The PDK used here is ASAP7 with modified .lib files: the timing, capacitance and power values were changed, while the .lef, .gds and wire RC files are unchanged. All results below are for the modified .lib, and differ from what the original PDK gives.

[src/rtl/sequencer_if.sv]
// Bus bundle between the Angstrom sequencer and its neighbours: instruction
// memory, branch unit, ALU flags and register file write enable.
interface sequencer_if #(
    parameter int ADDR_W = 16
);
    logic              imem_req_o;
    logic [ADDR_W-1:0] imem_addr_o;
    logic [15:0]       imem_rdata_i;
    logic              imem_valid_i;
    logic [15:0]       instr_o;
    logic [3:0]        op_o;
    logic              alu_z_i;
    logic              alu_c_i;
    logic              flag_z_o;
    logic              flag_c_o;
    logic              ctrl_jmp_o;
    logic              branch_i;
    logic [ADDR_W-1:0] jmp_target_i;
    logic              reg_we_o;
    logic [2:0]        state_o;
    logic              halted_o;

    modport master (
        output imem_req_o, imem_addr_o, instr_o, op_o, flag_z_o, flag_c_o,
               ctrl_jmp_o, reg_we_o, state_o, halted_o,
        input  imem_rdata_i, imem_valid_i, alu_z_i, alu_c_i, branch_i, jmp_target_i
    );

    modport slave (
        input  imem_req_o, imem_addr_o, instr_o, op_o, flag_z_o, flag_c_o,
               ctrl_jmp_o, reg_we_o, state_o, halted_o,
        output imem_rdata_i, imem_valid_i, alu_z_i, alu_c_i, branch_i, jmp_target_i
    );
endinterface

[src/rtl/sequencer.sv]
// Multi-cycle fetch/decode/execute/writeback sequencer for the Angstrom core.
// Define SEQUENCER_HALT_EN to make opcode 1111 halt the core; otherwise it is a NOP.
module sequencer #(
    parameter int              ADDR_W   = 16,
    parameter logic [ADDR_W-1:0] RESET_PC = '0
) (
    input logic         clk_i,
    input logic         rst_i,
    sequencer_if.master bus
);
    typedef enum logic [2:0] {
        S_FETCH     = 3'd0,
        S_DECODE    = 3'd1,
        S_EXECUTE   = 3'd2,
        S_WRITEBACK = 3'd3,
        S_HALT      = 3'd4
    } state_t;

    state_t            state_q, state_d;
    logic [ADDR_W-1:0] pc_q, pc_d;
    logic [15:0]       ir_q, ir_d;
    logic              z_q, z_d;
    logic              c_q, c_d;
    logic              imem_req_q, imem_req_d;
    logic              ctrl_jmp_q, ctrl_jmp_d;
    logic              reg_we_q, reg_we_d;
`ifdef SEQUENCER_HALT_EN
    logic              halted_q, halted_d;
`endif

    function automatic logic is_alu(input logic [3:0] op);
        return op <= 4'd4;
    endfunction

    function automatic logic is_branch(input logic [3:0] op);
        return (op >= 4'd5) && (op <= 4'd7);
    endfunction

    always_comb begin
        state_d = state_q;
        pc_d    = pc_q;
        ir_d    = ir_q;
        z_d     = z_q;
        c_d     = c_q;
        case (state_q)
            S_FETCH: begin
                if (bus.imem_valid_i) begin
                    ir_d    = bus.imem_rdata_i;
                    pc_d    = pc_q + 1'b1;
                    state_d = S_DECODE;
                end
            end
            S_DECODE: state_d = S_EXECUTE;
            S_EXECUTE: begin
                if (is_alu(ir_q[15:12])) begin
                    z_d     = bus.alu_z_i;
                    c_d     = bus.alu_c_i;
                    state_d = S_WRITEBACK;
                end else if (is_branch(ir_q[15:12])) begin
                    // A taken branch replaces the increment applied during fetch.
                    if (bus.branch_i)
                        pc_d = bus.jmp_target_i;
                    state_d = S_FETCH;
                end else if (ir_q[15:12] == 4'hF) begin
`ifdef SEQUENCER_HALT_EN
                    state_d = S_HALT;
`else
                    state_d = S_FETCH;
`endif
                end else begin
                    state_d = S_WRITEBACK;
                end
            end
            S_WRITEBACK: state_d = S_FETCH;
            S_HALT:      state_d = S_HALT;
            default:     state_d = S_FETCH;
        endcase
    end

    // Moore outputs are decoded from the next state/IR so they register in step with them.
    always_comb begin
        imem_req_d = (state_d == S_FETCH);
        ctrl_jmp_d = (state_d == S_EXECUTE) && is_branch(ir_d[15:12]);
        reg_we_d   = (state_d == S_WRITEBACK);
`ifdef SEQUENCER_HALT_EN
        halted_d   = (state_d == S_HALT);
`endif
    end

    always_ff @(posedge clk_i) begin
        if (rst_i) begin
            state_q    <= S_FETCH;
            pc_q       <= RESET_PC;
            ir_q       <= '0;
            z_q        <= 1'b0;
            c_q        <= 1'b0;
            imem_req_q <= 1'b1;
            ctrl_jmp_q <= 1'b0;
            reg_we_q   <= 1'b0;
`ifdef SEQUENCER_HALT_EN
            halted_q   <= 1'b0;
`endif
        end else begin
            state_q    <= state_d;
            pc_q       <= pc_d;
            ir_q       <= ir_d;
            z_q        <= z_d;
            c_q        <= c_d;
            imem_req_q <= imem_req_d;
            ctrl_jmp_q <= ctrl_jmp_d;
            reg_we_q   <= reg_we_d;
`ifdef SEQUENCER_HALT_EN
            halted_q   <= halted_d;
`endif
        end
    end

    assign bus.imem_req_o  = imem_req_q;
    assign bus.imem_addr_o = pc_q;
    assign bus.instr_o     = ir_q;
    assign bus.op_o        = ir_q[15:12];
    assign bus.flag_z_o    = z_q;
    assign bus.flag_c_o    = c_q;
    assign bus.ctrl_jmp_o  = ctrl_jmp_q;
    assign bus.reg_we_o    = reg_we_q;
    assign bus.state_o     = state_q;
`ifdef SEQUENCER_HALT_EN
    assign bus.halted_o    = halted_q;
`else
    assign bus.halted_o    = 1'b0;
`endif
endmodule
[src/flat_wrapper.sv]
// flat-port wrapper written by rule: the top's interface ports become plain ports
module sequencer_flat 
#(
    parameter int              ADDR_W   = 16,
    parameter logic [ADDR_W-1:0] RESET_PC = '0
)
  (clk_i, rst_i, bus_imem_req_o, bus_imem_addr_o, bus_instr_o, bus_op_o, bus_flag_z_o, bus_flag_c_o, bus_ctrl_jmp_o, bus_reg_we_o, bus_state_o, bus_halted_o, bus_imem_rdata_i, bus_imem_valid_i, bus_alu_z_i, bus_alu_c_i, bus_branch_i, bus_jmp_target_i);
  sequencer_if #(.ADDR_W(ADDR_W)) bus_i ();
  input logic clk_i;
  input logic rst_i;
  output wire logic [$bits(bus_i.imem_req_o)-1:0] bus_imem_req_o;
  output wire logic [$bits(bus_i.imem_addr_o)-1:0] bus_imem_addr_o;
  output wire logic [$bits(bus_i.instr_o)-1:0] bus_instr_o;
  output wire logic [$bits(bus_i.op_o)-1:0] bus_op_o;
  output wire logic [$bits(bus_i.flag_z_o)-1:0] bus_flag_z_o;
  output wire logic [$bits(bus_i.flag_c_o)-1:0] bus_flag_c_o;
  output wire logic [$bits(bus_i.ctrl_jmp_o)-1:0] bus_ctrl_jmp_o;
  output wire logic [$bits(bus_i.reg_we_o)-1:0] bus_reg_we_o;
  output wire logic [$bits(bus_i.state_o)-1:0] bus_state_o;
  output wire logic [$bits(bus_i.halted_o)-1:0] bus_halted_o;
  input wire logic [$bits(bus_i.imem_rdata_i)-1:0] bus_imem_rdata_i;
  input wire logic [$bits(bus_i.imem_valid_i)-1:0] bus_imem_valid_i;
  input wire logic [$bits(bus_i.alu_z_i)-1:0] bus_alu_z_i;
  input wire logic [$bits(bus_i.alu_c_i)-1:0] bus_alu_c_i;
  input wire logic [$bits(bus_i.branch_i)-1:0] bus_branch_i;
  input wire logic [$bits(bus_i.jmp_target_i)-1:0] bus_jmp_target_i;
  assign bus_imem_req_o = bus_i.imem_req_o;
  assign bus_imem_addr_o = bus_i.imem_addr_o;
  assign bus_instr_o = bus_i.instr_o;
  assign bus_op_o = bus_i.op_o;
  assign bus_flag_z_o = bus_i.flag_z_o;
  assign bus_flag_c_o = bus_i.flag_c_o;
  assign bus_ctrl_jmp_o = bus_i.ctrl_jmp_o;
  assign bus_reg_we_o = bus_i.reg_we_o;
  assign bus_state_o = bus_i.state_o;
  assign bus_halted_o = bus_i.halted_o;
  assign bus_i.imem_rdata_i = bus_imem_rdata_i;
  assign bus_i.imem_valid_i = bus_imem_valid_i;
  assign bus_i.alu_z_i = bus_alu_z_i;
  assign bus_i.alu_c_i = bus_alu_c_i;
  assign bus_i.branch_i = bus_branch_i;
  assign bus_i.jmp_target_i = bus_jmp_target_i;
  sequencer #(.ADDR_W(ADDR_W), .RESET_PC(RESET_PC)) u_core (.clk_i(clk_i), .rst_i(rst_i), .bus(bus_i));
endmodule
[config.mk]
export PLATFORM = asap7
export DESIGN_NAME = sequencer_flat
export DESIGN_NICKNAME = d
export VERILOG_FILES = /design/src/rtl/sequencer_if.sv /design/src/rtl/sequencer.sv /design/src/flat_wrapper.sv
export SDC_FILE = /design/constraint.sdc
export NUM_CORES = 1
export LEC_CHECK = 0
export BC_NLDM_LIB_FILES = /design/modified/asap7sc7p5t_AO_RVT_FF_nldm_211120.lib /design/modified/asap7sc7p5t_INVBUF_RVT_FF_nldm_220122.lib /design/modified/asap7sc7p5t_OA_RVT_FF_nldm_211120.lib /design/modified/asap7sc7p5t_SIMPLE_RVT_FF_nldm_211120.lib /design/modified/asap7sc7p5t_SEQ_RVT_FF_nldm_220123.lib
export BUFFER_PORTS_ARGS = -buffer_cell BUFx2_ASAP7_75t_R
export CORE_UTILIZATION = 47
export CORNER = BC
export DETAILED_ROUTE_END_ITERATION = 16
export PLACE_DENSITY = 0.74
export SLEW_MARGIN = 20
export SYNTH_ARGS = -nofsm -noshare
export SYNTH_HDL_FRONTEND = slang
export SYNTH_SLANG_ARGS = --single-unit
[constraint.sdc]
# times in ps, capacitances in fF
create_clock -name clk_i -period 435 [get_ports clk_i]
set_clock_uncertainty 5 [all_clocks]
set_input_delay 108.75 -clock clk_i [delete_from_list [all_inputs] [get_ports clk_i]]
set_output_delay 108.75 -clock clk_i [all_outputs]
set_load 2 [all_outputs]
[asap7_excerpts/config.mk]
# Some lines of asap7/config.mk
# The design's config.mk overrides what is set with ?=.
export DONT_USE_CELLS          = *x1p*_ASAP7* *xp*_ASAP7*
export DONT_USE_CELLS          += SDF* ICG*
export IO_PLACER_H             ?= M4
export IO_PLACER_V             ?= M5
export PLACE_DENSITY ?= 0.60
export MIN_ROUTING_LAYER       ?= M2
export MIN_CLK_ROUTING_LAYER   ?= M4
export MAX_ROUTING_LAYER       ?= M7
[asap7_excerpts/tech.lef]
# Some lines of asap7/lef/asap7_tech_1x_201209.lef
LAYER M2
  TYPE ROUTING ;
  DIRECTION HORIZONTAL ;
  WIDTH 0.018 ;
  PITCH 0.045 0.036 ;
END M2
LAYER M3
  TYPE ROUTING ;
  DIRECTION VERTICAL ;
  PITCH 0.036 ;
  WIDTH 0.018 ;
END M3
LAYER M4
  TYPE ROUTING ;
  DIRECTION HORIZONTAL ;
  PITCH 0.048 ;
  WIDTH 0.024 ;
END M4
LAYER M5
  TYPE ROUTING ;
  DIRECTION VERTICAL ;
  PITCH 0.048 ;
  WIDTH 0.024 ;
END M5
LAYER M6
  TYPE ROUTING ;
  DIRECTION HORIZONTAL ;
  PITCH 0.064 ;
  WIDTH 0.032 ;
END M6
LAYER M7
  TYPE ROUTING ;
  DIRECTION VERTICAL ;
  PITCH 0.064 ;
  WIDTH 0.032 ;
  TYPE ROUTING ;
  DIRECTION VERTICAL ;
END M7
# Some lines of asap7/lef/asap7sc7p5t_28_R_1x_220121a.lef
SITE asap7sc7p5t
  CLASS CORE ;
  SIZE 0.054 BY 0.270 ;
END asap7sc7p5t
[asap7_excerpts/setRC.tcl]
# Some lines of asap7/setRC.tcl
# kohm/um and fF/um, for estimates until the routed wires are extracted.
set_layer_rc -layer M2 -resistance 4.62311E-02 -capacitance 1.84542E-01
set_layer_rc -layer M3 -resistance 3.63251E-02 -capacitance 1.53955E-01
set_layer_rc -layer M4 -resistance 2.03083E-02 -capacitance 1.89434E-01
set_layer_rc -layer M5 -resistance 1.93005E-02 -capacitance 1.71593E-01
set_layer_rc -layer M6 -resistance 1.18619E-02 -capacitance 1.76146E-01
set_layer_rc -layer M7 -resistance 1.25311E-02 -capacitance 1.47030E-01
set_wire_rc -signal -resistance 3.23151E-02 -capacitance 1.73323E-01
set_wire_rc -clock -resistance 5.13971E-02 -capacitance 1.44549E-01
[asap7_excerpts/modified/cells.lib]
/* Modified .lib (not the original ASAP7 values) */
/* Excerpt of the modified library that the flow read. It holds, for a selection of cell families,
   the type with the most total area after synthesis (run 1). Some cells of the worst setup path
   after layout (run 1) are included. Some of that path's arcs have their delay table, with only the
   index points near the path's slews and loads. The other tables are samples, cut to their first
   index points. Units and nominal conditions, the same in each file, are given once. Other cells,
   attributes and tables are omitted. */
/* /design/modified/asap7sc7p5t_AO_RVT_FF_nldm_211120.lib (modified) */
library (asap7sc7p5t_AO_RVT_FF_nldm_211120) {
  delay_model : table_lookup;
  capacitive_load_unit (1,ff);
  leakage_power_unit : "1pW";
  time_unit : "1ps";
  voltage_unit : "1V";
  input_threshold_pct_fall : 50;
  input_threshold_pct_rise : 50;
  nom_voltage : 0.77;
  output_threshold_pct_fall : 50;
  output_threshold_pct_rise : 50;
  slew_lower_threshold_pct_fall : 10;
  slew_lower_threshold_pct_rise : 10;
  slew_upper_threshold_pct_fall : 90;
  slew_upper_threshold_pct_rise : 90;
  lu_table_template (delay_template_7x7_x1) {
    variable_1 : input_net_transition;
    variable_2 : total_output_net_capacitance;
  }
  power_lut_template (power_template_7x7_x1) {
    variable_1 : input_transition_time;
    variable_2 : total_output_net_capacitance;
  }
  cell (AO21x1_ASAP7_75t_R) {
    area : 0.08748;
    leakage_power () {
      value : 109.9;
    }
    pin (Y) {
      direction : output;
      function : "(A1 * A2) + (B)";
      max_capacitance : 46.08;
      timing () {
        related_pin : "A2";
        timing_sense : positive_unate;
        timing_type : combinational;
        cell_fall (delay_template_7x7_x1) {
          index_1 ("10, 20");
          index_2 ("1.44, 2.88");
          values ( \
            "27.1208, 33.1027", \
            "31.2968, 37.3297" \
          );
        }
      }
      internal_power () {
        related_pin : "B";
        when : "(!A1 * !A2)";
        rise_power (power_template_7x7_x1) {
          index_1 ("5, 10, 20");
          index_2 ("0.72, 1.44");
          values ( \
            "0.163178, 0.170854", \
            "0.155342, 0.161659", \
            "0.150755, 0.156481" \
          );
        }
      }
    }
    pin (A1) {
      direction : input;
      capacitance : 0.905212;
    }
    pin (A2) {
      direction : input;
      capacitance : 0.925893;
    }
    pin (B) {
      direction : input;
      capacitance : 0.926316;
    }
  }
  cell (AOI21x1_ASAP7_75t_R) {
    area : 0.11664;
    pin (Y) {
      direction : output;
      function : "(!A1 * !B) + (!A2 * !B)";
      max_capacitance : 23.04;
      timing () {
        related_pin : "A1";
        timing_sense : negative_unate;
        timing_type : combinational;
        cell_rise (delay_template_7x7_x1) {
          index_1 ("10, 20, 40");
          index_2 ("0.36, 0.72, 1.44");
          values ( \
            "10.9843, 12.8159, 16.0096", \
            "13.0296, 15.1386, 18.904", \
            "16.0453, 18.6723, 23.2116" \
          );
        }
      }
    }
    pin (A1) {
      direction : input;
      capacitance : 1.81009;
    }
    pin (A2) {
      direction : input;
      capacitance : 1.59106;
    }
    pin (B) {
      direction : input;
      capacitance : 1.81277;
    }
  }
}
/* /design/modified/asap7sc7p5t_INVBUF_RVT_FF_nldm_220122.lib (modified) */
library (asap7sc7p5t_INVBUF_RVT_FF_nldm_211120) {
  lu_table_template (delay_template_7x7_x1) {
    variable_1 : input_net_transition;
    variable_2 : total_output_net_capacitance;
  }
  cell (BUFx2_ASAP7_75t_R) {
    area : 0.0729;
    leakage_power () {
      value : 99.1556;
    }
    pin (Y) {
      direction : output;
      function : "A";
      max_capacitance : 92.16;
    }
    pin (A) {
      direction : input;
      capacitance : 0.582812;
    }
  }
  cell (BUFx3_ASAP7_75t_R) {
    area : 0.08748;
    pin (Y) {
      direction : output;
      function : "A";
      max_capacitance : 92.16;
      timing () {
        related_pin : "A";
        timing_sense : positive_unate;
        timing_type : combinational;
        cell_fall (delay_template_7x7_x1) {
          index_1 ("80, 160");
          index_2 ("2.88, 5.76, 11.52, 23.04");
          values ( \
            "40.8239, 44.9292, 51.8096, 64.4079", \
            "53.2179, 57.741, 64.9991, 77.6741" \
          );
        }
      }
    }
    pin (A) {
      direction : input;
      capacitance : 0.700448;
    }
  }
  cell (INVx1_ASAP7_75t_R) {
    area : 0.04374;
    leakage_power () {
      value : 35.2255;
    }
    pin (Y) {
      direction : output;
      function : "!A";
      max_capacitance : 46.08;
      timing () {
        related_pin : "A";
        timing_sense : negative_unate;
        timing_type : combinational;
        cell_rise (delay_template_7x7_x1) {
          index_1 ("5, 10, 20");
          index_2 ("0.72, 1.44, 2.88");
          values ( \
            "8.44282, 11.6531, 17.9393", \
            "10.8454, 14.3868, 20.6446", \
            "14.2456, 18.9495, 26.3619" \
          );
        }
      }
    }
    pin (A) {
      direction : input;
      capacitance : 0.738413;
    }
  }
}
/* /design/modified/asap7sc7p5t_OA_RVT_FF_nldm_211120.lib (modified) */
library (asap7sc7p5t_OA_RVT_FF_nldm_211120) {
  lu_table_template (delay_template_7x7_x1) {
    variable_1 : input_net_transition;
    variable_2 : total_output_net_capacitance;
  }
  power_lut_template (power_template_7x7_x1) {
    variable_1 : input_transition_time;
    variable_2 : total_output_net_capacitance;
  }
  cell (OA211x2_ASAP7_75t_R) {
    area : 0.11664;
    leakage_power () {
      value : 138.436;
    }
    pin (Y) {
      direction : output;
      function : "(A1 * B * C) + (A2 * B * C)";
      max_capacitance : 92.16;
      timing () {
        related_pin : "A1";
        timing_sense : positive_unate;
        timing_type : combinational;
        cell_rise (delay_template_7x7_x1) {
          index_1 ("5, 10, 20");
          index_2 ("1.44, 2.88, 5.76");
          values ( \
            "27.6834, 31.8082, 38.6209", \
            "29.7135, 33.7015, 40.5469", \
            "33.6223, 37.7071, 44.5268" \
          );
        }
      }
      internal_power () {
        related_pin : "C";
        when : "(!A1 * A2 * B)";
        rise_power (power_template_7x7_x1) {
          index_1 ("5, 10");
          index_2 ("1.44, 2.88, 5.76");
          values ( \
            "0.24429, 0.250676, 0.260505", \
            "0.242024, 0.248194, 0.258109" \
          );
        }
      }
    }
    pin (A1) {
      direction : input;
      capacitance : 0.600694;
    }
    pin (A2) {
      direction : input;
      capacitance : 0.633165;
    }
    pin (B) {
      direction : input;
      capacitance : 0.485089;
    }
    pin (C) {
      direction : input;
      capacitance : 0.49646;
    }
  }
}
/* /design/modified/asap7sc7p5t_SIMPLE_RVT_FF_nldm_211120.lib (modified) */
library (asap7sc7p5t_SIMPLE_RVT_FF_nldm_250407) {
  lu_table_template (delay_template_7x7) {
    variable_1 : input_net_transition;
    variable_2 : total_output_net_capacitance;
  }
  cell (AND4x1_ASAP7_75t_R) {
    area : 0.10206;
    cell_leakage_power : 86.4056;
    leakage_power () {
      value : 86.4056;
    }
    pin (Y) {
      direction : output;
      function : "(A * B * C * D)";
      max_capacitance : 46.08;
      timing () {
        related_pin : "A";
        timing_sense : positive_unate;
        timing_type : combinational;
        cell_rise (delay_template_7x7) {
          index_1 ("5, 10");
          index_2 ("0.72, 1.44");
          values ( \
            "35.5941, 40.9897", \
            "37.7589, 43.1519" \
          );
        }
      }
    }
    pin (A) {
      direction : input;
      capacitance : 0.716773;
    }
    pin (B) {
      direction : input;
      capacitance : 0.669106;
    }
    pin (C) {
      direction : input;
      capacitance : 0.667201;
    }
    pin (D) {
      direction : input;
      capacitance : 0.686761;
    }
  }
  cell (MAJx2_ASAP7_75t_R) {
    area : 0.13122;
    cell_leakage_power : 226.375;
    leakage_power () {
      value : 226.375;
    }
    pin (Y) {
      direction : output;
      function : "(A * B) + (A * C) + (B * C)";
      max_capacitance : 92.16;
      timing () {
        related_pin : "A";
        timing_sense : positive_unate;
        timing_type : combinational;
        cell_rise (delay_template_7x7) {
          index_1 ("5, 10, 20");
          index_2 ("1.44, 2.88");
          values ( \
            "21.7695, 25.1376", \
            "23.6616, 27.0244", \
            "27.4043, 30.7571" \
          );
        }
      }
    }
    pin (A) {
      direction : input;
      capacitance : 0.66669;
    }
    pin (B) {
      direction : input;
      capacitance : 1.26321;
    }
    pin (C) {
      direction : input;
      capacitance : 1.08783;
    }
  }
  cell (NAND2x1_ASAP7_75t_R) {
    area : 0.08748;
    cell_leakage_power : 102.232;
    leakage_power () {
      value : 102.232;
    }
    pin (Y) {
      direction : output;
      function : "(!A) + (!B)";
      max_capacitance : 46.08;
      timing () {
        related_pin : "A";
        timing_sense : negative_unate;
        timing_type : combinational;
        cell_rise (delay_template_7x7) {
          index_1 ("40, 80");
          index_2 ("2.88, 5.76");
          values ( \
            "39.3099, 52.9142", \
            "53.1782, 70.9678" \
          );
        }
      }
    }
    pin (A) {
      direction : input;
      capacitance : 1.14372;
    }
    pin (B) {
      direction : input;
      capacitance : 1.14538;
    }
  }
  cell (NOR2x1_ASAP7_75t_R) {
    area : 0.08748;
    cell_leakage_power : 53.2126;
    leakage_power () {
      value : 53.2126;
    }
    pin (Y) {
      direction : output;
      function : "(!A * !B)";
      max_capacitance : 46.08;
      timing () {
        related_pin : "B";
        timing_sense : negative_unate;
        timing_type : combinational;
        cell_fall (delay_template_7x7) {
          index_1 ("40, 80");
          index_2 ("11.52, 23.04");
          values ( \
            "48.7373, 79.5032", \
            "62.6266, 94.4156" \
          );
        }
      }
    }
    pin (A) {
      direction : input;
      capacitance : 1.65595;
    }
    pin (B) {
      direction : input;
      capacitance : 1.67837;
    }
  }
  cell (OR2x2_ASAP7_75t_R) {
    area : 0.08748;
    cell_leakage_power : 112.139;
    leakage_power () {
      value : 112.139;
    }
    pin (Y) {
      direction : output;
      function : "(A) + (B)";
      max_capacitance : 92.16;
    }
    pin (A) {
      direction : input;
      capacitance : 0.86692;
    }
    pin (B) {
      direction : input;
      capacitance : 0.863783;
    }
  }
  cell (OR4x1_ASAP7_75t_R) {
    area : 0.10206;
    pin (Y) {
      direction : output;
      function : "(A) + (B) + (C) + (D)";
      max_capacitance : 46.08;
      timing () {
        related_pin : "D";
        timing_sense : positive_unate;
        timing_type : combinational;
        cell_fall (delay_template_7x7) {
          index_1 ("10, 20, 40");
          index_2 ("0.72, 1.44");
          values ( \
            "45.4513, 50.426", \
            "48.057, 53.0454", \
            "52.1685, 57.2628" \
          );
        }
      }
    }
    pin (A) {
      direction : input;
      capacitance : 0.991964;
    }
    pin (B) {
      direction : input;
      capacitance : 0.926604;
    }
    pin (C) {
      direction : input;
      capacitance : 0.924624;
    }
    pin (D) {
      direction : input;
      capacitance : 0.951969;
    }
  }
  cell (TIELOx1_ASAP7_75t_R) {
    area : 0.04374;
    cell_leakage_power : 2.35452;
    leakage_power () {
      value : 2.35452;
    }
    pin (L) {
      direction : output;
      function : "0";
    }
  }
  cell (XNOR2x2_ASAP7_75t_R) {
    area : 0.16038;
    cell_leakage_power : 175.976;
    leakage_power () {
      value : 175.976;
    }
    pin (Y) {
      direction : output;
      function : "(A * B) + (!A * !B)";
      max_capacitance : 92.16;
      timing () {
        related_pin : "A";
        timing_sense : non_unate;
        timing_type : combinational;
        cell_rise (delay_template_7x7) {
          index_1 ("5, 10");
          index_2 ("1.44, 2.88");
          values ( \
            "29.0294, 32.2038", \
            "30.647, 33.8289" \
          );
        }
      }
    }
    pin (A) {
      direction : input;
      capacitance : 1.36362;
    }
    pin (B) {
      direction : input;
      capacitance : 1.27807;
    }
  }
}
/* /design/modified/asap7sc7p5t_SEQ_RVT_FF_nldm_220123.lib (modified) */
library (asap7sc7p5t_SEQ_RVT_FF_nldm_220123) {
  lu_table_template (delay_template_7x7) {
    variable_1 : input_net_transition;
    variable_2 : total_output_net_capacitance;
  }
  power_lut_template (passive_power_template_7x1) {
    variable_1 : input_transition_time;
  }
  cell (DFFHQNx1_ASAP7_75t_R) {
    area : 0.2916;
    leakage_power () {
      value : 229.061;
    }
    pin (QN) {
      direction : output;
      function : "IQN";
      max_capacitance : 46.08;
      timing () {
        related_pin : "CLK";
        timing_sense : non_unate;
        timing_type : rising_edge;
        cell_fall (delay_template_7x7) {
          index_1 ("40, 80");
          index_2 ("2.88, 5.76");
          values ( \
            "91.9909, 108.385", \
            "101.557, 117.965" \
          );
        }
      }
    }
    pin (CLK) {
      direction : input;
      capacitance : 0.783015;
      internal_power () {
        when : "(!D * !QN)";
        fall_power (passive_power_template_7x1) {
          index_1 ("5, 10, 20");
          values ( \
            "0.948919, 0.94126, 0.934443" \
          );
        }
      }
    }
    pin (D) {
      direction : input;
      capacitance : 0.932025;
    }
    ff (IQN,IQNN) {
      clocked_on : "CLK";
      next_state : "!D";
    }
  }
}
Results with the modified .lib:
==> Yosys cells after proc, flatten, opt, wreduce, memory -nomap -nowiden <==
Cells that the tools add are included.
{ "word_totals": {"ff_bits": 40, "elab_cells": 46} }
{ "op_classes": {"add_sub_neg": 1, "magnitude_cmp": 5, "eq_ne": 10, "n_mux": 12, "reduce_logical": 9} }
{ "ops": {"columns": ["op", "n"], "rows": [
  ["16-bit 2-to-1 mux", 6],
  ["16-bit case mux with 2 select lines", 1],
  ["16-bit by 1-bit adder with 16-bit output (second input constant)", 1],
  ["4-bit by 3-bit less-or-equal comparator with 1-bit output (second input constant)", 3],
  ["3-bit case mux with 4 select lines", 1],
  ["3-bit by 2-bit equality test with 1-bit output (second input constant)", 3],
  ["3-bit 2-to-1 mux", 3],
  ["4-bit by 3-bit greater-or-equal comparator with 1-bit output (second input constant)", 2],
  ["3-bit zero test", 2],
  ["2-bit != test (second input constant)", 3],
  ["5-bit AND reduction", 1],
  ["4-bit equality test (second input constant)", 1],
  ["2-bit AND reduction", 2],
  ["3-bit by 1-bit equality test with 1-bit output (second input constant)", 1],
  ["3-bit equality test (second input constant)", 1],
  ["1-bit logical AND", 3],
  ["2-bit 2-to-1 mux", 1],
  ["2-bit by 1-bit != test with 1-bit output (second input constant)", 1],
  ["2-bit nonzero test", 1]
]} }

==> Logic depth before layout (Yosys ltp) <==
Gate-level depths: netlist (run 1).
{ "logic_depth": {"depth_word": 7, "depth_mapped": 7, "depth_no_buf": 5} }

==> Worst setup path after synthesis (run 1) <==
No wires, ideal clock.
{ "synth_timing": {"kind": "register -> register", "from": "register u_core.pc_q[1], in the netlist u_core.bus.imem_addr_o[1]", "to": "register u_core.pc_q[15], in the netlist u_core.bus.imem_addr_o[15]", "setup_time_ps": 22.4, "t_arrival_ps": 405.6, "required_time_ps": 407.6, "slack_ps": 2.0, "path_stages_with_launch": 7, "n_path_buf": 1, "period_less_slack_ps": 433.0, "path_cell_list": "DFFHQNx1 -> OR4x1 -> BUFx6f -> OR5x2 -> OR5x1 -> AO21x1 -> AO32x1"} }
{ "synth_between": {"elab_chain_len": 3} }
{ "synth_rtl": {"columns": ["element", "line_no", "source"], "rows": [
  ["start, declared", "sequencer.sv:20", "logic [ADDR_W-1:0] pc_q, pc_d;"],
  ["start signal, assigned", "sequencer.sv:105", "pc_q <= pc_d;"],
  ["16-bit by 1-bit adder with 16-bit output", "sequencer.sv:49", "pc_d = pc_q + 1'b1;"],
  ["16-bit 2-to-1 mux", "sequencer.sv:47", "if (bus.imem_valid_i) begin"],
  ["16-bit case mux with 2 select lines", "sequencer.sv:45", "case (state_q)"]
]} }
Every way passes these cells. The select of a mux whose other input is x is not followed.
A chain may end at the register's enable or synchronous reset.

==> Worst setup path in the final report (run 1) <==
{ "layout_timing": {"from": "register u_core.state_q[0], in the netlist u_core.bus.state_o[0]", "to": "register u_core.pc_q[2], in the netlist u_core.bus.imem_addr_o[2]"} }
{ "layout_between": {"elab_chain_len": 3} }
{ "layout_rtl": {"columns": ["element", "line_no", "source"], "rows": [
  ["start, declared", "sequencer.sv:19", "state_t state_q, state_d;"],
  ["start signal, assigned", "sequencer.sv:104", "state_q <= state_d;"],
  ["3-bit by 2-bit equality test with 1-bit output / 3-bit zero test (equally long branches)", "sequencer.sv:45", null],
  ["2-bit != test (no source line), or another cell as far along", null, null],
  ["5-bit AND reduction (no source line)", null, null]
]} }
Parallel ways exist; a longest one is shown, timed or not.

==> The excerpt's cells in the synthesized netlist (run 1) <==
{ "synth_cells_by_type": {"columns": ["cell", "n", "area_um2"], "rows": [
  ["DFFHQNx1", 40, 11.664],
  ["OA211x2", 22, 2.566],
  ["AO21x1", 24, 2.100],
  ["INVx1", 46, 2.012],
  ["NAND2x1", 21, 1.837],
  ["OR2x2", 20, 1.750],
  ["BUFx2", 23, 1.677],
  ["AOI21x1", 9, 1.050],
  ["OR4x1", 7, 0.714],
  ["NOR2x1", 5, 0.437],
  ["AND4x1", 3, 0.306],
  ["XNOR2x2", 1, 0.160],
  ["MAJx2", 1, 0.131],
  ["BUFx3", 1, 0.087],
  ["TIELOx1", 1, 0.044],
  ["other types (18)", 42, 4.972],
  ["total", 266, 31.507]
]} }

==> Worst setup path after layout (run 1), arc by arc <==
Loads are pin plus wire capacitance. Wire resistance can move a delay away from a plain table lookup.
{ "layout_path_start": {"kind": "register -> register", "launch_clock_arrival_ps": 60.8} }
{ "layout_arcs": {"columns": ["cell", "arc", "edge_in_out", "input_wire_delay_ps", "in_slew_ps", "load_fF", "cell_delay_ps", "t_out_ps"], "rows": [
  ["DFFHQNx1", "CLK->QN", "rise->fall", 0.0, 49.3, 4.41, 102.8, 163.6],
  ["NAND2x1", "A->Y", "fall->rise", 0.2, 61.7, 5.51, 61.1, 224.9],
  ["NOR2x1", "B->Y", "rise->fall", 0.4, 76.6, 14.64, 68.8, 294.2],
  ["BUFx3", "A->Y", "fall->fall", 2.3, 109.8, 8.02, 52.3, 348.7],
  ["OR4x1", "D->Y", "fall->fall", 0.5, 27.0, 0.98, 51.2, 400.4],
  ["AO21x1", "A2->Y", "fall->fall", 0.1, 19.5, 1.86, 32.8, 433.2],
  ["AOI21x1", "A1->Y", "fall->rise", 0.1, 20.7, 1.01, 16.8, 450.2]
]} }
{ "layout_path_end": {"t_arrival_ps": 450.2, "required_time_ps": 472.9, "slack_ps": 22.7} }

Results with the modified .lib:
==> metrics.txt, run 1 <==
H-Tree Depth=2; Post-Place Cells=402; Root Buffer=BUFx2; post-synthesis cell area=31.51 µm²; via count of the first global-routing pass=about 2600; Finished Core Util=59.82%; Setup crit start kind=register; fin cells=410; CTS Buffer Depth=2; final worst-path cycle share=94.78%; count of final hold-check violations=0; Setup Buffers After CTS=0; Rel. slew slack=57.28%; max cap viols=0; YS warnings=1; Netlist cell types=33; via count=2562; RR Startpoint=u_core.bus.state_o[0]$_SDFF_PP0_; cells after synthesis=approximately 270; Cell Pwr Density=12370 mW/mm²; TritonCTS Sinks=40; vias per cell=6.249; sequential area share after synthesis=37.02%; Final GP Congestion=0.5293; Inserted Diodes=0; Avg Inst Size Synth=0.1184 µm²; Worst Tran Pin Value=136.7 ps; leakage power=about 33 nW; largest net degree at the start of global routing=21; final WL=673 µm; layout cell share with drive strength beyond 1=between 40% and 50%; f_max=between 2 and 2.5 GHz; minimum clock period=412.3 ps; Async SR Flop Fraction=0%; initial drt markers=slightly below 80; Setup-failing EPs final=0; Worst Path Arrival=450 ps; GR Overflow Total=0; Die ar.=103.8 µm²; HP Start=bus_imem_rdata_i[9]; status=finished clean; Die X=10.19 µm; CP Capture Type=register; Initial Utilization=47.70%; WL/cell=1.641 µm; IR drop worst, VDD=between 2 and 3 mV; Yosys reg bits=40; critical-path maximum fanout=14; placed instance area=between 30 and 40 µm²; Core Area=66.05 µm²; setup_tns=0 ps; area grow syn2layout=25.41%; IO buf count=81; Worst-path clk slew=around 53 ps; HPWL after DPL=between 500 and 600 µm; Detailed Routing Iterations Pass 1=3; layout net count=387; DRC errors left=0; hold_buf cts=0; Antenna Nets Post-Route=0; syn_nets=between 300 and 400; WS Path Type=register to register; first-pass GRT wire length=about 1.1 mm; Resized cells post-CTS=0; HP Class=primary input to register; CTS tree=built; clock latency on the worst-skew pair=62 ps; Final Instance Area=39.51 µm²; Inserted Clock Buffers=5; Main synth FF type=DFFHQNx1; Req. time, crit path=roughly 470 ps; standard-cell rows=30; die height=10.19 µm; Slew Limit Fails=0; overall routing resource usage=between 8 and 9%; Setup crit start=u_core.bus.state_o[0]$_SDFF_PP0_; RSZ-0062 raised after global routing=false; overall power=slightly below 0.0005 W; io pins=83
critical path: stages (launching register included):
cell and delay, ps:
DFFHQNx1 103, NAND2x1 61, NOR2x1 69, BUFx3 52, OR4x1 51, AO21x1 33
AOI21x1 17
state kept, by name, summed over array words and instances, names as in the netlist:
signal / cells
u_core.bus.ctrl_jmp_o: 1
u_core.bus.flag_c_o: 1
u_core.bus.flag_z_o: 1
u_core.bus.imem_addr_o: 16
u_core.bus.imem_req_o: 1
u_core.bus.instr_o: 16
u_core.bus.reg_we_o: 1
u_core.bus.state_o: 3
cell families (layout without fill, tap and decap cells):
family / Yosys count / after routing / synth area share (%)
buf+inv: 72 / 156 / 12.91
xor+xnor: 1 / 1 / 0.5090
flops: 40 / 40 / 37.02
fa+ha+maj: 1 / 1 / 0.4165
simple gates: 80 / 80 / 24.20
compound gates: 71 / 71 / 24.80
other cells: 1 / 1 / 0.1388
worst paths after layout:
check,slack (ps),to,cells past startpoint
setup / recovery,23,u_core.bus.imem_addr_o[2]$_SDFFE_PP0P_,6
hold / removal,56,u_core.bus.instr_o[9]$_SDFFE_PP0P_,2
setup reg to reg,23,u_core.bus.imem_addr_o[2]$_SDFFE_PP0P_,6
hold reg to reg,95,u_core.bus.ctrl_jmp_o$_SDFF_PP0_,1
report_power, final:
part           switching [W]   total, W  internal (W)
sequential         0.0000107   0.000222      0.000212
clock              0.0000643  0.0000925     0.0000282
combinational      0.0000838   0.000174     0.0000902
cell type report:
class                           instances  area, µm²
Sequential cell                        40      11.66
Tie cell                                1    0.04374
Timing Repair Buffer                  102      7.742
Clock buffer                            5     0.3645
Clock inverter                          3     0.2041
Tap cell                               60      1.750
Multi-Input combinational cell        153      15.73
Fill cell                             413      26.54
Inverter                               46      2.012
per-layer routing:
metal,global-route usage [%],routed length (µm),vias to the layer above
M7,0,0,-
M6,0,0,0
M5,2.897,33,0
M4,5.565,105,38
M3,15.60,292,179
M2,15.79,242,1289
M1,-,-,1056
cell usage in the layout, fill, tap and decap left out:
| cell | count |
|---|---|
| NAND3x1 | 1 |
| AOI22x1 | 1 |
| INVx4 | 1 |
| NAND2x1 | 21 |
| OA211x2 | 22 |
| OA21x2 | 3 |
| XNOR2x2 | 1 |
| INVx3 | 1 |
| AND4x1 | 3 |
| AO21x1 | 24 |
| AO22x1 | 1 |
| DFFHQNx1 | 40 |
| AOI221x1 | 2 |
| TIELOx1 | 1 |
| BUFx3 | 21 |
| OR4x1 | 7 |
| AND2x2 | 3 |
| AND5x1 | 1 |
| NOR2x1 | 5 |
| OR3x1 | 5 |
| AND3x1 | 3 |
| BUFx2 | 86 |
| AO221x1 | 1 |
| MAJx2 | 1 |
| INVx1 | 47 |
| AOI21x1 | 9 |
| OAI21x1 | 3 |
| OR3x4 | 3 |
| OAI22x1 | 1 |
| OR4x2 | 3 |
| OR2x2 | 20 |
| OR5x2 | 1 |
| AO32x1 | 4 |
| OR5x1 | 4 |
Yosys cell counts, types with 4 or more instances:
library cell  number  share of area (%)
OR2x2             20                5.6
DFFHQNx1          40                 37
BUFx2             23                5.3
OR5x1              4                1.5
AOI21x1            9                3.3
AO32x1             4                1.5
AO21x1            24                6.7
OR4x1              7                2.3
OA211x2           22                8.1
OR3x1              5                1.4
INVx1             46                6.4
NAND2x1           21                5.8
NOR2x1             5                1.4
stage by stage:
| stage | worst slack [ps] | hold WS [ps] |
|---|---|---|
| after global placement | 33.99 | 90.64 |
| after floorplan | 2.038 | 85.84 |
| after detailed placement | 32.00 | 89.04 |
| after global routing | 14.58 | 54.03 |
| final | 22.72 | 56.34 |
| after CTS | 25.56 | 56.55 |
(Power assumes the default switching activity.)
==> inputs of run 2 (changes only) <==
Settings changed: RECOVER_POWER from default to 50.
Results with the modified .lib:
==> metrics.txt, run 2 (synthesis results as in run 1) <==
Crit-path slowest cell=DFFHQNx1; leakage power=32.56 nW (-0.69%); IO buf count=81 (unchanged); Root Buffer=BUFx2; WHS=56.36 ps (+0.02240 ps); Req. time, crit path=473 ps (about the same); CP max stage delay=103 ps (about the same); Inserted Clock Buffers=5 (unchanged); H-Tree Depth=2 (unchanged); HPWL after DPL=518.9 µm (unchanged); overall routing resource usage=8.104% (unchanged); Setup Buffers After CTS=0 (unchanged); M3 wire length=292 µm (unchanged); Resized cells post-CTS=0 (unchanged); standard-cell rows=30 (unchanged); routed wl M4=104 µm (-0.95%); M2 Routed Length=242 µm (unchanged); CP top delay family=simple AND/OR/NAND/NOR gates; Final GP Congestion=0.5293 (unchanged); Initial Utilization=47.70% (unchanged); largest net degree at the start of global routing=21 (unchanged); CTS Buffer Depth=2 (unchanged); most frequent cells in the layout=BUFx2 (91), INVx1 (47), DFFHQNx1 (40); final WL=673 µm (unchanged); Inserted Diodes=0 (unchanged); vias per cell=6.234 (-0.23%); count of final hold-check violations=0 (unchanged); Detailed Routing Iterations Pass 1=3 (unchanged); f_max=2.424 GHz (about the same); Gate power share=35.5% (about the same); Antenna Nets Post-Route=0 (unchanged); Die ar.=103.8 µm² (unchanged); HP Class=primary input to register; CTS tree=built; Clock Power Share=19.0% (about the same); via count of the first global-routing pass=2594 (unchanged); minimum clock period=412.6 ps (+0.3161 ps); fin cells=410 (unchanged); hold_buf cts=0 (unchanged); Worst Tran Pin Value=136.6 ps (-0.05730 ps); final worst-path cycle share=94.85% (about the same); DRC errors left=0 (unchanged); area grow syn2layout=25.18%; status=finished clean; WL/cell=1.641 µm (unchanged); Setup crit start kind=register; CP cell instances=NAND2x1, NOR2x1, BUFx3, OR4x1, AO21x1, AOI21x1; WS Path Type=register to register; Finished Core Util=59.71% (-0.11 points); Setup-failing EPs final=0 (unchanged); RSZ-0062 raised after global routing=false; placed instance area=38.94 µm² (unchanged); layout cell share with drive strength beyond 1=47.43% (unchanged); Seq pwr share=45.5% (about the same); max cap viols=0 (unchanged); Die X=10.19 µm (unchanged); commonest non-fill, non-tap cell in the layout=BUFx2; via count=2556 (-0.23%); TritonCTS Sinks=40 (unchanged); io pins=83 (unchanged); die height=10.19 µm (unchanged); Rel. slew slack=57.30% (about the same); Cell Pwr Density=12380 mW/mm² (about the same); Worst Path Arrival=451 ps (about the same); Final Instance Area=39.44 µm² (-0.18%); Buf/Inv on CP=1 (unchanged); switching power=0.0001588 W (about the same); critical-path maximum fanout=14 (unchanged); setup_tns=0 ps (unchanged); initial drt markers=75 (-2.6%); first-pass GRT wire length=1.075 mm (unchanged); Core Area=66.05 µm² (unchanged); Post-Place Cells=402 (unchanged); layout net count=387 (unchanged); P_int=0.0003293 W (-0.20%); GR Overflow Total=0 (unchanged); sw frac=32.53% (+0.045 points); CP Capture Type=register; clock latency on the worst-skew pair=62 ps (about the same); Slew Limit Fails=0 (unchanged); Worst-path clk slew=53 ps (about the same); IR drop worst, VDD=2.978 mV (-0.36%)
## run 2: power groups by stage
stage               registers, W  logic (W)  clock network [W]
CTS                     0.000222   0.000174          0.0000923
global route            0.000223   0.000180          0.0000956
global placement        0.000228   0.000173                  0
finish                  0.000222   0.000173          0.0000926
detailed placement      0.000228   0.000174                  0
floorplan               0.000226   0.000131                  0
## run 2: through the flow
step,setup WS [ps],total power (W)
floorplan,2.038,0.0003575
global placement,33.99,0.0004009
detailed placement,32.00,0.0004016
CTS,25.56,0.0004888
global route,14.58,0.0004985
finish,22.40,0.0004881
## run 2: layout make-up
class	count	area [µm²]
clock buffer	5	0.3645
inverter	46	2.012
multi-input combinational	153	15.73
fill	414	26.61
sequential	40	11.66
tie	1	0.04374
tap	60	1.750
timing repair buffer	102	7.669
clock inverter	3	0.2041
## run 2: metal layers
layer,share of wire (%),track usage [%],vias to the layer above
M1,-,-,1056
M2,36,15.79,1285
M3,43,15.60,177
M4,15,5.565,38
M5,4.9,2.897,0
M6,0,0,0
M7,0,0,-
## run 2: final timing paths
check,cells after the start,to,start,slack (ps)
worst min register to register,1,u_core.bus.ctrl_jmp_o$_SDFF_PP0_,u_core.bus.instr_o[15]$_SDFF_PP0_,95
worst max-delay path,6,u_core.bus.imem_addr_o[2]$_SDFFE_PP0P_,u_core.bus.state_o[0]$_SDFF_PP0_,22
worst min-delay path,2,u_core.bus.instr_o[9]$_SDFFE_PP0P_,bus_imem_rdata_i[9],56
worst max register to register,6,u_core.bus.imem_addr_o[2]$_SDFFE_PP0P_,u_core.bus.state_o[0]$_SDFF_PP0_,22
==> inputs of run 3 (changes only) <==
Settings changed: CORE_UTILIZATION 47 to 40, PLACE_DENSITY 0.74 to 0.62.
Clock period 435 ps to 510 ps, I/O delays scaled along.
Results with the modified .lib:
==> metrics.txt, run 3 (synthesis results as in run 1) <==
status=finished clean; Worst-path clk slew=50 ps (-3 ps); HP Class=primary input to register; HP Start=bus_imem_rdata_i[10]; Inserted Diodes=0 (unchanged); Finished Core Util=50.71% (-9.0 points); CP Capture Type=register; Inserted Clock Buffers=5 (unchanged); CTS Buffer Depth=2 (unchanged); clock latency on the worst-skew pair=62 ps (about the same); max cap viols=0 (unchanged); final worst-path cycle share=85.51% (-9.3 points); GR Overflow Total=0 (unchanged); die height=10.88 µm (+6.8%); Initial Utilization=41.43% (-6.3 points); critical-path maximum fanout=13 (-1); initial drt markers=39 (-48%); sw frac=32.43% (-0.097 points); final WL=672 µm (-0.15%); P_int=0.0002765 W (-16%); Slew Limit Fails=0 (unchanged); Setup Buffers After CTS=0 (unchanged); commonest non-fill, non-tap cell in the layout=BUFx2; Cell Pwr Density=10610 mW/mm² (-14%); CP max stage delay=104 ps (about the same); hold endpoint=u_core.bus.instr_o[10]$_SDFFE_PP0P_; layout cell share with drive strength beyond 1=45.86% (-1.6 points); most frequent cells in the layout=BUFx2 (87), INVx1 (46), DFFHQNx1 (40); Detailed Routing Iterations Pass 1=2 (-1); CP cell instances=NAND2x1, OR5x1, AND2x2, AO21x1, AO32x1; area grow syn2layout=22.40%; count of final hold-check violations=0 (unchanged); Crit-path slowest cell=DFFHQNx1; HPWL after DPL=522.1 µm (+0.62%); overall routing resource usage=6.908% (-1.2 points); minimum clock period=436.1 ps (+23.50 ps); hold_buf cts=0 (unchanged); Worst Tran Pin Value=145.2 ps (+8.601 ps); standard-cell rows=32 (+6.7%); placed instance area=38.01 µm² (-2.4%); vias per cell=6.264 (+0.47%); RR Startpoint=u_core.bus.state_o[2]$_SDFF_PP0_; Die X=10.88 µm (+6.8%); Gate power share=34.3% (-1.2 points); multi-input logic area=15.73 µm² (unchanged); filler instances=444 (+7.2%); Final GP Congestion=0.5222 (-1.3%); setup_tns=0 ps (unchanged); layout net count=375 (-3.1%); TritonCTS Sinks=40 (unchanged); io pins=83 (unchanged); Worst Hold Depth=2 (unchanged); Core Area=76.05 µm² (+15%); IR drop worst, VDD=2.331 mV (-22%); switching power=0.0001327 W (-16%); Setup crit start kind=register; H-Tree Depth=2 (unchanged); IO buf count=81 (unchanged); via count=2518 (-1.5%); Worst Path Arrival=493 ps (+43 ps); first-pass GRT wire length=1.078 mm (+0.28%); Worst R2R Path Depth=5 (-1); WL/cell=1.672 µm (+1.8%); Antenna Nets Post-Route=0 (unchanged); largest net degree at the start of global routing=19 (-9.5%); WS Path Type=register to register; Rel. slew slack=54.61% (-2.7 points); Clock Power Share=19.0% (about the same); f_max=2.293 GHz (-5.4%); DRC errors left=0 (unchanged); overall power=0.0004093 W (-16%); R2R Setup Slk=74 ps (+51 ps); Req. time, crit path=567 ps (+94 ps); Setup crit start=u_core.bus.state_o[2]$_SDFF_PP0_; Seq pwr share=46.7% (+1.2 points); RSZ-0062 raised after global routing=false; Die ar.=118.3 µm² (+14%); leakage power=30.96 nW (-4.9%); CTS tree=built; Reg area=11.66 µm² (unchanged); Root Buffer=BUFx2; via count of the first global-routing pass=2439 (-6.0%); Final Instance Area=38.56 µm² (-2.2%); Setup-failing EPs final=0 (unchanged); terminus of the critical flop-to-flop path=u_core.bus.imem_addr_o[13]$_SDFFE_PP0P_; Resized cells post-CTS=0 (unchanged)
-- run 3: critical path, delay by kind of cell (launching register included) --
family / cells / cell delay (ps)
AO/OA/AOI/OAI: 2 / 92
AND/OR/NAND/NOR: 3 / 234
flip-flops: 1 / 104
-- run 3: through the flow --
stage	setup WS, ps	hold slack (ps)	cells
6_report	73.90	78.38	402
5_1_grt	62.33	74.14	402
4_1_cts	75.53	77.06	402
3_5_place_dp	62.19	88.37	394
3_3_place_gp	68.23	88.98	394
2_1_floorplan	77.04	85.84	266
-- run 3: power groups by stage --
stage               Combinational (W)  Sequential, W  Clock [W]
finish                       0.000141       0.000191  0.0000776
detailed placement           0.000141       0.000196          0
CTS                          0.000142       0.000191  0.0000794
floorplan                    0.000112       0.000193          0
global route                 0.000146       0.000192  0.0000825
global placement             0.000141       0.000196          0
-- run 3: worst max-delay path by stage --
stage	end	depth (start not counted)
finish	u_core.bus.imem_addr_o[13]$_SDFFE_PP0P_	5
global route	u_core.bus.imem_addr_o[13]$_SDFFE_PP0P_	5
CTS	u_core.bus.imem_addr_o[13]$_SDFFE_PP0P_	5
detailed placement	u_core.bus.imem_addr_o[13]$_SDFFE_PP0P_	6
global placement	u_core.bus.imem_addr_o[13]$_SDFFE_PP0P_	6
floorplan	u_core.bus.imem_addr_o[15]$_SDFFE_PP0P_	6
-- run 3: final cells by class --
| class | instances | share of cell area (%) |
|---|---|---|
| clock buffers | 5 | 0.9452 |
| flip-flops and latches | 40 | 30.25 |
| multi-input cells | 153 | 40.79 |
| tie cells | 1 | 0.1134 |
| repair buffers | 90 | 17.32 |
| well taps | 64 | 4.839 |
| inverters | 46 | 5.217 |
| clock inverters | 3 | 0.5293 |
-- run 3: metal layers --
| layer | wire length, µm | vias to the layer above | part of all wire, % | global-route usage, % |
|---|---|---|---|---|
| M1 | - | 1032 | - | - |
| M2 | 264 | 1303 | 39 | 14.44 |
| M3 | 291 | 144 | 43 | 12.53 |
| M4 | 87 | 39 | 13 | 4.647 |
| M5 | 29 | 0 | 4.3 | 2.431 |
| M6 | 0 | 0 | 0 | 0 |
| M7 | 0 | - | 0 | 0 |
